===== config.mk =====
export PLATFORM = ihp-sg13g2
export DESIGN_NAME = gate_function_identifier
export DESIGN_NICKNAME = d
export VERILOG_FILES = /design/src/rtl/gate_function_identifier.sv
export SDC_FILE = /design/constraint.sdc
export NUM_CORES = 1
export LEC_CHECK = 0
export ABC_AREA = 1
export BUFFER_PORTS_ARGS = -buffer_cell sg13g2_buf_4
export CAP_MARGIN = 20
export CORE_MARGIN = 22
export CORE_UTILIZATION = 45
export CTS_CLUSTER_SIZE = 4
export DETAILED_ROUTE_END_ITERATION = 8
export GPL_TIMING_DRIVEN = 0
export SETUP_SLACK_MARGIN = 0.3
export SYNTH_ARGS = -nofsm -noshare
export SYNTH_HDL_FRONTEND = slang
export SYNTH_SLANG_ARGS = --single-unit

===== constraint.sdc =====
create_clock -name clk -period 1.8 [get_ports clk]
set_input_delay 0.36 -clock clk [delete_from_list [all_inputs] [get_ports clk]]
set_output_delay 0.36 -clock clk [all_outputs]
set_load 0.1 [all_outputs]

===== src/rtl/gate_function_identifier.sv =====
// gate_function_identifier
// Watches (a, b, y) samples from an unknown 2-input gate and fills in a
// 4-entry truth table indexed by {a,b}. When the table is full, or a
// contradiction appears, or the sample budget runs out, it reports which gate
// produced the samples.
// Samples come in over a valid/ready handshake, and the result goes out over
// another valid/ready handshake.

module gate_function_identifier #(
   parameter int MAX_SAMPLES = 16
) (
   input  logic       clk,
   input  logic       rst,
   input  logic       start,
   input  logic       in_valid,
   output logic       in_ready,
   input  logic       in_a,
   input  logic       in_b,
   input  logic       in_y,
   output logic       res_valid,
   input  logic       res_ready,
   output logic [2:0] res_code,
   output logic       res_conflict,
   output logic       res_incomplete,
   output logic       busy
);

   localparam int CW = $clog2(MAX_SAMPLES + 1);
   localparam logic [CW-1:0] MAX_CNT = CW'(MAX_SAMPLES);

   localparam logic [2:0] CODE_AND     = 3'd0;
   localparam logic [2:0] CODE_OR      = 3'd1;
   localparam logic [2:0] CODE_NAND    = 3'd2;
   localparam logic [2:0] CODE_NOR     = 3'd3;
   localparam logic [2:0] CODE_XOR     = 3'd4;
   localparam logic [2:0] CODE_XNOR    = 3'd5;
   localparam logic [2:0] CODE_NOT_A   = 3'd6;
   localparam logic [2:0] CODE_UNKNOWN = 3'd7;

   typedef enum logic [1:0] {
      IDLE    = 2'd0,
      COLLECT = 2'd1,
      REPORT  = 2'd2
   } state_t;

   state_t state, next_state;

   logic [3:0]    t, seen;
   logic [CW-1:0] count;

   logic [2:0] res_code_q;
   logic       res_conflict_q;
   logic       res_incomplete_q;

   logic          accept;
   logic [1:0]    idx;
   logic          hit_conflict;
   logic [3:0]    t_nxt;
   logic [3:0]    seen_nxt;
   logic [CW-1:0] count_nxt;
   logic          reached_max;
   logic          now_incomplete;
   logic          finish;

   // Map a completed truth table t[3:0] (bit index = {a,b}) onto a gate code.
   function automatic logic [2:0] match_code(input logic [3:0] tt);
      logic [2:0] c;
      case (tt)
         4'b1000: c = CODE_AND;
         4'b1110: c = CODE_OR;
         4'b0111: c = CODE_NAND;
         4'b0001: c = CODE_NOR;
         4'b0110: c = CODE_XOR;
         4'b1001: c = CODE_XNOR;
         4'b0011: c = CODE_NOT_A;
         default: c = CODE_UNKNOWN;
      endcase
      return c;
   endfunction

   assign in_ready       = (state == COLLECT);
   assign res_valid      = (state == REPORT);
   assign busy           = (state != IDLE);
   assign res_code       = res_code_q;
   assign res_conflict   = res_conflict_q;
   assign res_incomplete = res_incomplete_q;

   // Work out what the current sample would do to the table, and choose the next FSM state.
   always_comb begin
      next_state     = state;
      accept         = in_valid && in_ready;
      idx            = {in_a, in_b};
      hit_conflict   = seen[idx] && (t[idx] != in_y);
      t_nxt          = t;
      seen_nxt       = seen;
      if (!hit_conflict) begin
         t_nxt[idx]    = in_y;
         seen_nxt[idx] = 1'b1;
      end
      count_nxt      = count + 1'b1;
      reached_max    = (count_nxt == MAX_CNT);
      now_incomplete = reached_max && (seen_nxt != 4'b1111);
      finish         = accept && ((seen_nxt == 4'b1111) || hit_conflict || reached_max);

      case (state)
         IDLE:    if (start)     next_state = COLLECT;
         COLLECT: if (finish)    next_state = REPORT;
         REPORT:  if (res_ready) next_state = IDLE;
         default:                next_state = IDLE;
      endcase
   end

   // State register. Reset aborts any run in progress.
   always_ff @(posedge clk or posedge rst) begin
      if (rst) state <= IDLE;
      else     state <= next_state;
   end

   // Truth table, seen mask, sample count and the registered result.
   always_ff @(posedge clk or posedge rst) begin
      if (rst) begin
         t                <= '0;
         seen             <= '0;
         count            <= '0;
         res_code_q       <= '0;
         res_conflict_q   <= 1'b0;
         res_incomplete_q <= 1'b0;
      end else begin
         case (state)
            IDLE: begin
               if (start) begin
                  t                <= '0;
                  seen             <= '0;
                  count            <= '0;
                  res_code_q       <= '0;
                  res_conflict_q   <= 1'b0;
                  res_incomplete_q <= 1'b0;
               end
            end
            COLLECT: begin
               if (accept) begin
                  t     <= t_nxt;
                  seen  <= seen_nxt;
                  count <= count_nxt;
                  if (finish) begin
                     res_conflict_q   <= hit_conflict;
                     res_incomplete_q <= now_incomplete;
                     res_code_q       <= (hit_conflict || now_incomplete) ? CODE_UNKNOWN
                                                                          : match_code(t_nxt);
                  end
               end
            end
            default: ;
         endcase
      end
   end

endmodule

==> flow_summary_export.csv, run 1 <==
group,metric,value,unit
timing,fmax,673,MHz
worst_setup_path,path_depth,17,
worst_setup_path,r2r_slack,310,ps
timing,drv_slew,0,
yosys,synth.net_count,195,
power,power_density,721,mW/mm^2
floorplanning,dieArea,0.0134,mm^2
worst_hold_path,hold_path.class,"reg2reg",
timing,rsz0062_at_grt,"true",
floorplanning,die_h,116,um
yosys,synth_cells,187,
placement,hpwlAfterDp,3340,um
grt,overflow,0,
timing,finClkSkew,7.09,ps
worst_setup_path,crit_arrival,1560,ps
timing,period_minus_slack,1490,ps
placement,gp_congestion,0.473,
timing,worst_pin_slew,231,ps
grt,grt_pass1_vias,1206,
cts,numCtsBuffers,5,
cells_and_area,layoutNonFillerInstCount,224,
cts,cts_sinks,20,
worst_hold_path,whs_path_depth,2,
yosys,synth_top_area_cell,"dfrbpq_1",
detailed_routing,metal4_length,232,um
timing,setup_viol,0,
worst_setup_path,crit_chain,"inv_1 -> nor3_1 -> nor2_1 -> nand2_1 -> nand2_1 -> nand3_1 -> buf_2 -> buf_8 -> nand2_2 -> nand2_2 -> nand2_2 -> nor2_2 -> nor2_2 -> nor2_2 -> nand3_1 -> nand2_1 -> nand2_1",
worst_setup_path,cp_data_required_time,1870,ps
detailed_routing,wl,4580,um
worst_setup_path,critical-path-top-delay-family,"simple AND/OR/NAND/NOR gates",
yosys,yosysMostFrequentCell,"nand2_1",
yosys,synth_top_area_share,42.5,%
worst_setup_path,cp-start-kind,"register",
floorplanning,die_width,116,um
yosys,ys_seq_area_share,42.5,%
floorplanning,tapCellCount,0,
worst_setup_path,endpoint_kind,"register",
placement,placedCellCount,207,
yosys,synth_common_cells,"nand2_1, inv_1, nor2_1",
cells_and_area,fin_area,0.00290,mm^2
cells_and_area,syn_to_final_growth,26.1,%
cts,cts_tree,"built",
worst_setup_path,max_stage_delay,220,ps
worst_setup_path,reg2regPathDepth,17,
cts,ctsHoldBuffers,0,
cells_and_area,nFillCells,281,
placement,dpl_worst_slack,-62.6,ps
floorplanning,io_pins,16,
placement,io_buffers,15,
cells_and_area,drive_gt1_share,30.4,%
yosys,ys_types,18,
power,p_switching,0.816,mW
power,p_clk_share,9.5,%
detailed_routing,drcViolationCount,0,
power,irDropWorstVdd,4.02,mV
yosys,netlist_top_cells_area,"dfrbpq_1, nand2_1, nor2_1, nand3_1, inv_1",
detailed_routing,first_pass_iters,4,
cells_and_area,n_antenna_cell,0,
cts,clock-root-buffer,"buf_4",
worst_setup_path,slowest_stage,"dfrbpq_2",
timing,setup_slack,314,ps
worst_setup_path,path_class,"reg2reg",
cts,clock_path_buffers,2,
power,p_leak,135,nW
cells_and_area,register_area,983,um^2
detailed_routing,drt_iter0_markers,90,
yosys,synth_flop_cell,"dfrbpq_1",
power,p_int,1.28,mW
detailed_routing,via_per_inst,5.73,
worst_hold_path,min_from,"count[1]",
worst_setup_path,crit_buf_inv,3,
grt,antenna_found_initial,0,
timing,min_period_over_period,82.5,%
yosys,syn_area,0.00230,mm^2
timing,max-slew-margin-rel,90.8,%
timing,hold_violations,0,
power,comb_power_share,46.0,%
worst_setup_path,r2r-start,"t[0]",
timing,drv_fanout,0,
cells_and_area,final_util,60.1,%
worst_setup_path,critPathMaxFanout,4,
detailed_routing,dr_wl_metal3,1740,um
outcome,status,"complete, no violations",
floorplanning,core_area,0.00483,mm^2
yosys,syn_avg_cell_area,12.3,um^2
floorplanning,start_util,47.7,%
cts,clk_pin_slew,40,ps
power,p_sw_share,39.0,%
yosys,synth-seq-cells,20,
detailed_routing,ant_nets,0,
cells_and_area,final_nets,234,
grt,grt_pass1_wl,6980,um
grt,grtUsageTotal,4.59,%
worst_hold_path,hold_path_end,"count[1]",
worst_setup_path,r2r_end,"res_code[0]",
timing,setup_tns,0,ps
detailed_routing,wire_per_inst,20.5,um
placement,place_area,0.00256,mm^2
yosys,synth-warning-count,1,
detailed_routing,vias,1284,
floorplanning,num_rows,18,
grt,grt_max_degree,9,
power,seq_power_share,44.5,%
detailed_routing,wl_metal2,2610,um
worst_setup_path,cp_common_cell,"nand2_1",
cts,clk_latency,190,ps
cts,h-tree-depth,2,
cells_and_area,multi_input_comb_area,0.00124,mm^2
job,maxCapViolCount,0,
[timing repair]
item | CTS | global route
resized for setup | 2 | 36
endpoints found under the setup margin | 6 | 4
pin swaps | 1 | 18
cloned | 0 | 0
setup buffers | 2 | 10
hold endpoints to repair | 0 | 0
[layer usage]
| metal | vias up | part of all wire (%) | global-route usage (%) |
|---|---|---|---|
| Metal1 | 679 | - | - |
| Metal2 | 559 | 57 | 12.9 |
| Metal3 | 46 | 38 | 6.32 |
| Metal4 | 0 | 5.1 | 0 |
| Metal5 | - | 0 | 0 |
[kinds of logic after synthesis]
family,after synthesis,share of synthesized area (%)
AO/OA/AOI/OAI,22,8.90
flip-flops,20,42.5
AND/OR/NAND/NOR,116,41.0
buffers and inverters,29,7.56
[cell usage in the layout (no fill, tap or decap)]
cell type   n
a22oi_1     1
inv_4       1
nor2b_1     5
inv_8       1
nor2_1     15
dfrbpq_1   18
a21o_1      1
buf_1      15
nand2_2    23
nand2_1    37
buf_4      19
nor3_1      4
nand3_1    16
inv_2       3
nor2_2     13
buf_8       3
a21oi_1     6
o21ai_1    14
nand2b_1    2
inv_1      22
dfrbpq_2    2
nor4_2      1
buf_16      1
buf_2       1
[cell type report]
class,instances,share of cell area [%]
Multi-Input combinational cell,138,42.7
Sequential cell,20,33.9
Timing Repair Buffer,32,14.3
Inverter,27,5.87
Clock buffer,5,2.50
Buffer,2,0.750
[state kept, by name, summed over array words and instances (netlist names)]
register,cells
res_incomplete,1
t,4
res_code,3
seen,4
count,5
state,2
res_conflict,1
[metrics by stage]
step           hold slack [ps]  total power, mW
2_1_floorplan              268             1.56
4_1_cts                    295             2.00
5_1_grt                    309             2.22
6_report                   293             2.09
3_3_place_gp               279             1.76
3_5_place_dp               284             1.79
[worst max-delay path by stage]
| stage | slack, ps | startpoint | end |
|---|---|---|---|
| after floorplan | 380 | in_b | res_code[0] |
| after global placement | 90 | in_b | res_incomplete |
| after detailed placement | -60 | in_b | res_code[0] |
| after CTS | 310 | in_a | res_code[0] |
| after global routing | 170 | t[0] | res_code[0] |
| final | 310 | t[0] | res_code[0] |
[power groups by stage]
stage	logic (mW)	registers, mW	clock network, mW
after global routing	1.05	0.944	0.223
after detailed placement	0.855	0.932	0
after floorplan	0.542	1.02	0
final	0.963	0.930	0.199
after CTS	0.866	0.925	0.205
after global placement	0.828	0.929	0
[worst reg2reg max path: stages (launching register included)]
cell and delay [ps]:
dfrbpq_2 220, inv_1 70, nor3_1 120, nor2_1 70, nand2_1 40, nand2_1 50, nand3_1 70, buf_2 90
buf_8 80, nand2_2 60, nand2_2 40, nand2_2 80, nor2_2 80, nor2_2 50, nor2_2 80, nand3_1 90
nand2_1 50, nand2_1 50
Note: power is estimated with default switching activity, not from simulation.
==> inputs of run 2 (changes only) <==
--- a/config.mk
+++ b/config.mk
@@ -13,6 +13,7 @@
 export CTS_CLUSTER_SIZE = 4
 export DETAILED_ROUTE_END_ITERATION = 8
 export GPL_TIMING_DRIVEN = 0
+export PLACE_DENSITY = 0.67
 export SETUP_SLACK_MARGIN = 0.3
 export SYNTH_ARGS = -nofsm -noshare
 export SYNTH_HDL_FRONTEND = slang
==> constraint.sdc (replaced) <==
create_clock -name clk -period 1.27 [get_ports clk]
set_input_delay 0.254 -clock clk [delete_from_list [all_inputs] [get_ports clk]]
set_output_delay 0.254 -clock clk [all_outputs]
set_load 0.1 [all_outputs]
==> run 2 against run 1 <==
The flow now finishes with violations (negative setup slack). Flip-flop and latch count unchanged. Routed wire length up 10%. Critical path depth shrank 1. Critical path type unchanged. Critical endpoint is now res_code[2]. Largest power group unchanged.
==> flow_summary_export.csv, run 2 (synthesized netlist as in run 1, its figures left out) <==
group,metric,value,unit
cts,clock-root-buffer,"buf_4",
job,maxCapViolCount,0,
cts,ctsHoldBuffers,0,
detailed_routing,wire_per_inst,19.6,um
power,irDropWorstVdd,20.2,mV
power,p_leak,117,nW
cts,cts_tree,"built",
cells_and_area,nFillCells,249,
placement,dpl_worst_slack,-526,ps
placement,place_area,0.00263,mm^2
grt,antenna_found_initial,0,
placement,gp_congestion,0.497,
timing,fmax,697,MHz
floorplanning,tapCellCount,0,
timing,drv_slew,0,
detailed_routing,first_pass_iters,4,
cts,numCtsBuffers,5,
timing,period_minus_slack,1430,ps
cells_and_area,largest_reg_flops,5,
detailed_routing,via_per_inst,5.44,
worst_setup_path,critPathMaxFanout,5,
cells_and_area,n_antenna_cell,0,
worst_setup_path,cp_common_cell,"nand2_2",
worst_setup_path,crit_arrival,1510,ps
cells_and_area,layout_commonest_cell,"buf_1",
timing,finClkSkew,5.11,ps
floorplanning,dieArea,0.0134,mm^2
timing,min_period_over_period,113,%
detailed_routing,drt_iter0_markers,67,
timing,setup_viol,7,
timing,rsz0062_at_grt,"true",
cells_and_area,final_cell_mix,"buf_1, nand2_1, nand2_2",
worst_setup_path,max_stage_delay,200,ps
cts,cts_sinks,20,
cells_and_area,largest_register,"count",
worst_hold_path,hold_path.class,"in2reg",
worst_setup_path,cp_data_required_time,1350,ps
grt,grt_pass1_vias,1374,
floorplanning,die_width,116,um
cts,clk_latency,190,ps
worst_setup_path,crit_chain,"buf_1 -> nand2_2 -> nand2_2 -> nor2_1 -> nand2_1 -> nand3_1 -> buf_4 -> buf_8 -> nand3_1 -> nand2_2 -> nand2_2 -> nor2_2 -> nor2_2 -> nand3_1 -> nand2_1 -> nand2_1",
cells_and_area,fin_area,0.00334,mm^2
cells_and_area,final_nets,265,
grt,overflow,0,
timing,setup_slack,-165,ps
worst_setup_path,slowest_stage,"dfrbpq_2",
outcome,status,"finished with violations",
cts,h-tree-depth,2,
floorplanning,core_area,0.00483,mm^2
worst_setup_path,cp-start-kind,"register",
worst_setup_path,endpoint_kind,"register",
grt,grtUsageTotal,5.11,%
floorplanning,die_h,116,um
cts,clock_path_buffers,2,
detailed_routing,wl,5050,um
placement,hpwlAfterDp,3420,um
cells_and_area,syn_to_final_growth,44.8,%
timing,max-slew-margin-rel,91.0,%
floorplanning,io_pins,16,
detailed_routing,drcViolationCount,0,
detailed_routing,vias,1403,
timing,hold_violations,0,
timing,drv_fanout,0,
worst_setup_path,path_class,"reg2reg",
cts,clk_pin_slew,40,ps
outcome,violations,"negative setup slack",
floorplanning,start_util,47.7,%
timing,worst_pin_slew,226,ps
grt,grt_pass1_wl,7970,um
timing,setup_tns,-663,ps
power,power_density,1060,mW/mm^2
detailed_routing,ant_nets,0,
grt,grt_max_degree,9,
floorplanning,num_rows,18,
cells_and_area,largestRegisters,"count x5, seen x4, t x4",
cells_and_area,drive_gt1_share,38.0,%
placement,io_buffers,15,
==> run 2: final timing paths <==
kind	startpoint	end	slack, ps	cells after the start
worst min-delay path	res_ready	state[1]	260	3
worst max-delay path	t[0]	res_code[2]	-160	16
min in group asynchronous	rst	t[2]	470	3
max in group asynchronous	rst	count[1]	510	4
worst min register to register	res_conflict	res_conflict	290	2
worst max register to register	t[0]	res_code[2]	-160	16
==> run 2: final cells by class <==
| cell class | count | area, um^2 | area share (%) |
|---|---|---|---|
| Timing Repair Buffer | 63 | 733 | 22.0 |
| Buffer | 2 | 38.1 | 1.14 |
| Multi-Input combinational cell | 138 | 1290 | 38.7 |
| Inverter | 27 | 189 | 5.66 |
| Clock buffer | 8 | 94.3 | 2.83 |
| Sequential cell | 20 | 991 | 29.7 |
==> run 2: timing repair <==
item,in CTS,in global routing
setup buffers,25,18
setup endpoints to repair,22,19
pin swaps,25,22
gates resized for setup,29,29
==> run 2: per-stage QoR <==
stage | util [%] | hold slack [ps] | cells | total power, mW
detailed placement | 54.5 | 287 | 207 | 2.62
global placement | 53.8 | 281 | 202 | 2.58
finish | 69.0 | 264 | 258 | 3.54
floorplan | - | 268 | 187 | 2.29
CTS | 62.6 | 259 | 240 | 3.22
global route | 69.0 | 269 | 258 | 3.74
==> run 2: worst max-delay path, delay by kind of cell (launching register included) <==
family | cells | cell delay [ps]
buffers and inverters | 3 | 280
DFF | 1 | 200
and+or+nand+nor | 13 | 830
==> run 2: per-layer routing <==
metal   up-vias  GRT usage [%]  wire length [um]
Metal5        -              0                 0
Metal2      629           13.4              2700
Metal4        0          0.315               240
Metal3       29           7.55              2110
Metal1      745              -                 -
==> run 2: power breakdown <==
| part | switching (mW) | internal (mW) |
|---|---|---|
| logic | 1.07 | 0.828 |
| registers | 0.118 | 1.21 |
| clock network | 0.142 | 0.171 |
| total | 1.33 | 2.21 |
==> inputs of run 3 (changes only) <==
--- a/config.mk
+++ b/config.mk
@@ -5,7 +5,6 @@
 export SDC_FILE = /design/constraint.sdc
 export NUM_CORES = 1
 export LEC_CHECK = 0
-export ABC_AREA = 1
 export BUFFER_PORTS_ARGS = -buffer_cell sg13g2_buf_4
 export CAP_MARGIN = 20
 export CORE_MARGIN = 22
==> run 3 against run 2 <==
The flow now finishes without violations. Global-route usage fell by 0.34 points. Hold slack gained 2.5 ps. Sequential power rose by 6%. Via count down 13%. Area after synthesis about the same. Sequential share of layout area up 1.7 points. Largest cell class unchanged. Highest routed layer unchanged.
==> flow_summary_export.csv, run 3 <==
group,metric,value,unit
outcome,status,"complete, no violations",
grt,grt_pass1_wl,7160,um
detailed_routing,wl_metal2,2680,um
placement,io_buffers,14,
floorplanning,die_h,116,um
cells_and_area,drive_gt1_share,38.0,%
cts,clk_latency,200,ps
cts,clock_path_buffers,2,
timing,setup_viol,0,
worst_setup_path,critPathMaxFanout,8,
cts,clk_pin_slew,40,ps
cts,cts_tree,"built",
worst_setup_path,endpoint_kind,"register",
cells_and_area,largestRegisters,"count x5, seen x4, t x4",
cells_and_area,fin_area,0.00319,mm^2
placement,place_area,0.00257,mm^2
cells_and_area,register_area,0.00100,mm^2
power,irDropWorstVdd,5.70,mV
grt,overflow,0,
timing,finClkSkew,9.04,ps
timing,setup_tns,0,ps
cells_and_area,n_antenna_cell,0,
yosys,netlist_top_cells_area,"dfrbpq_1, buf_16, xor2_1, o21ai_1, nor2_1",
cts,h-tree-depth,2,
detailed_routing,wl,4730,um
worst_setup_path,cp-start-kind,"input pin",
power,p_leak,131,nW
yosys,synth.net_count,149,
floorplanning,dieArea,0.0133,mm^2
timing,max-slew-margin-rel,90.9,%
yosys,ys_types,34,
floorplanning,num_rows,18,
yosys,synth-seq-cells,20,
yosys,syn_area,0.00230,mm^2
floorplanning,die_width,116,um
cts,numCtsBuffers,5,
timing,hold_violations,0,
worst_setup_path,path_class,"in2reg",
yosys,synth_flop_cell,"dfrbpq_1",
detailed_routing,wire_per_inst,23.7,um
yosys,synth_common_cells,"dfrbpq_1, inv_1, nor2_1",
worst_setup_path,reg2regPathDepth,7,
cells_and_area,final_cell_mix,"buf_1, buf_4, inv_1",
timing,fmax,884,MHz
detailed_routing,drt_iter0_markers,108,
worst_setup_path,cp_data_required_time,1340,ps
grt,grtUsageTotal,4.77,%
detailed_routing,vias,1223,
detailed_routing,metal4_length,257,um
yosys,synth_top_area_share,42.6,%
cts,cts_sinks,20,
worst_hold_path,whs_path_depth,3,
placement,placedCellCount,162,
cells_and_area,final_util,66.1,%
power,power_density,1060,mW/mm^2
cells_and_area,syn_to_final_growth,38.7,%
grt,grt_pass1_vias,1123,
timing,drv_slew,0,
yosys,synth-warning-count,1,
grt,grt_max_degree,9,
worst_setup_path,crit_arrival,1200,ps
detailed_routing,via_per_inst,6.12,
detailed_routing,ant_nets,0,
job,maxCapViolCount,0,
worst_setup_path,r2r_slack,140,ps
yosys,ys_seq_area_share,42.6,%
timing,drv_fanout,0,
cells_and_area,multi_input_comb_area,0.00116,mm^2
floorplanning,core_area,0.00483,mm^2
cells_and_area,largest_reg_flops,5,
cells_and_area,nFillCells,241,
timing,min_period_over_period,89.1,%
cts,ctsHoldBuffers,0,
cells_and_area,layout_commonest_cell,"buf_1",
timing,period_minus_slack,1130,ps
floorplanning,start_util,47.6,%
cells_and_area,largest_register,"count",
grt,antenna_found_initial,0,
cts,clock-root-buffer,"buf_4",
yosys,synth_cells,141,
detailed_routing,drcViolationCount,0,
detailed_routing,dr_wl_metal3,1800,um
worst_hold_path,hold_path.class,"in2reg",
placement,gp_congestion,0.502,
yosys,synth_top_area_cell,"dfrbpq_1",
detailed_routing,first_pass_iters,4,
yosys,syn_avg_cell_area,16.3,um^2
cells_and_area,final_nets,207,
cells_and_area,layoutNonFillerInstCount,200,
floorplanning,tapCellCount,0,
yosys,yosysMostFrequentCell,"dfrbpq_1",
floorplanning,io_pins,16,
timing,rsz0062_at_grt,"true",
placement,hpwlAfterDp,2920,um
timing,worst_pin_slew,228,ps
==> run 3: changes by cell type after synthesis, moves of 5 or more <==
cell	delta
xor2_1	+8
nand3_1	-9
a22oi_1	+6
o21ai_1	-5
nand2_1	-41
nor2_1	-13
nand2_2	-9
inv_1	-10
==> run 3: power by group <==
part,total (mW),switching [mW],internal [mW]
sequential,1.41,0.168,1.24
combinational,1.66,0.886,0.778
clock,0.319,0.148,0.171
==> run 3: final timing paths <==
check,from,endpoint
worst max-delay path,in_y,res_code[0]
worst min-delay path,res_ready,state[1]
worst max register to register,t[2],res_code[0]
worst min register to register,res_code[2],res_code[2]
max in group asynchronous,rst,res_code[1]
min in group asynchronous,rst,count[4]
==> run 3: cells by family (layout without fill, tap and decap cells) <==
family / Yosys count / after routing / share of synthesized area, %
AO/OA/AOI/OAI: 32 / 32 / 14.7
XOR/XNOR: 8 / 8 / 5.04
buffers and inverters: 19 / 78 / 10.2
AND/OR/NAND/NOR: 58 / 58 / 24.1
multiplexers: 4 / 4 / 3.31
flip-flops: 20 / 20 / 42.6
==> run 3: timing repair <==
action	4_1_cts	5_1_grt
gates resized for setup	37	18
endpoints found under the setup margin	20	22
hold endpoints to repair	0	0
setup buffers	18	12
pin swaps	16	18
==> run 3: metal layers <==
| layer | share of wire (%) | GRT usage, % |
|---|---|---|
| Metal4 | 5.4 | 0.245 |
| Metal5 | 0 | 0 |
| Metal2 | 57 | 13.5 |
| Metal3 | 38 | 6.35 |
==> run 3: layout make-up <==
cell class              count  area share, %
multi-input cells         102           36.4
flip-flops and latches     20           31.4
repair buffers             51           21.5
plain buffers               5           5.28
clock buffers               8           2.95
inverters                  14           2.56
==> run 3: critical path, stage by stage <==
cell	delay [ps]
buf_16	60
buf_8	80
xor2_1	100
a221oi_1	230
a21o_2	160
o21ai_1	100
buf_2	110
a21oi_2	60
o21ai_1	60
==> run 3: per-stage QoR <==
stage	setup WS (ps)	hold WS, ps	total power, mW
after CTS	206	257	3.16
after global placement	43.5	281	2.55
after global routing	54.7	263	3.54
final	139	266	3.39
after floorplan	43.2	292	2.28
after detailed placement	-141	285	2.58
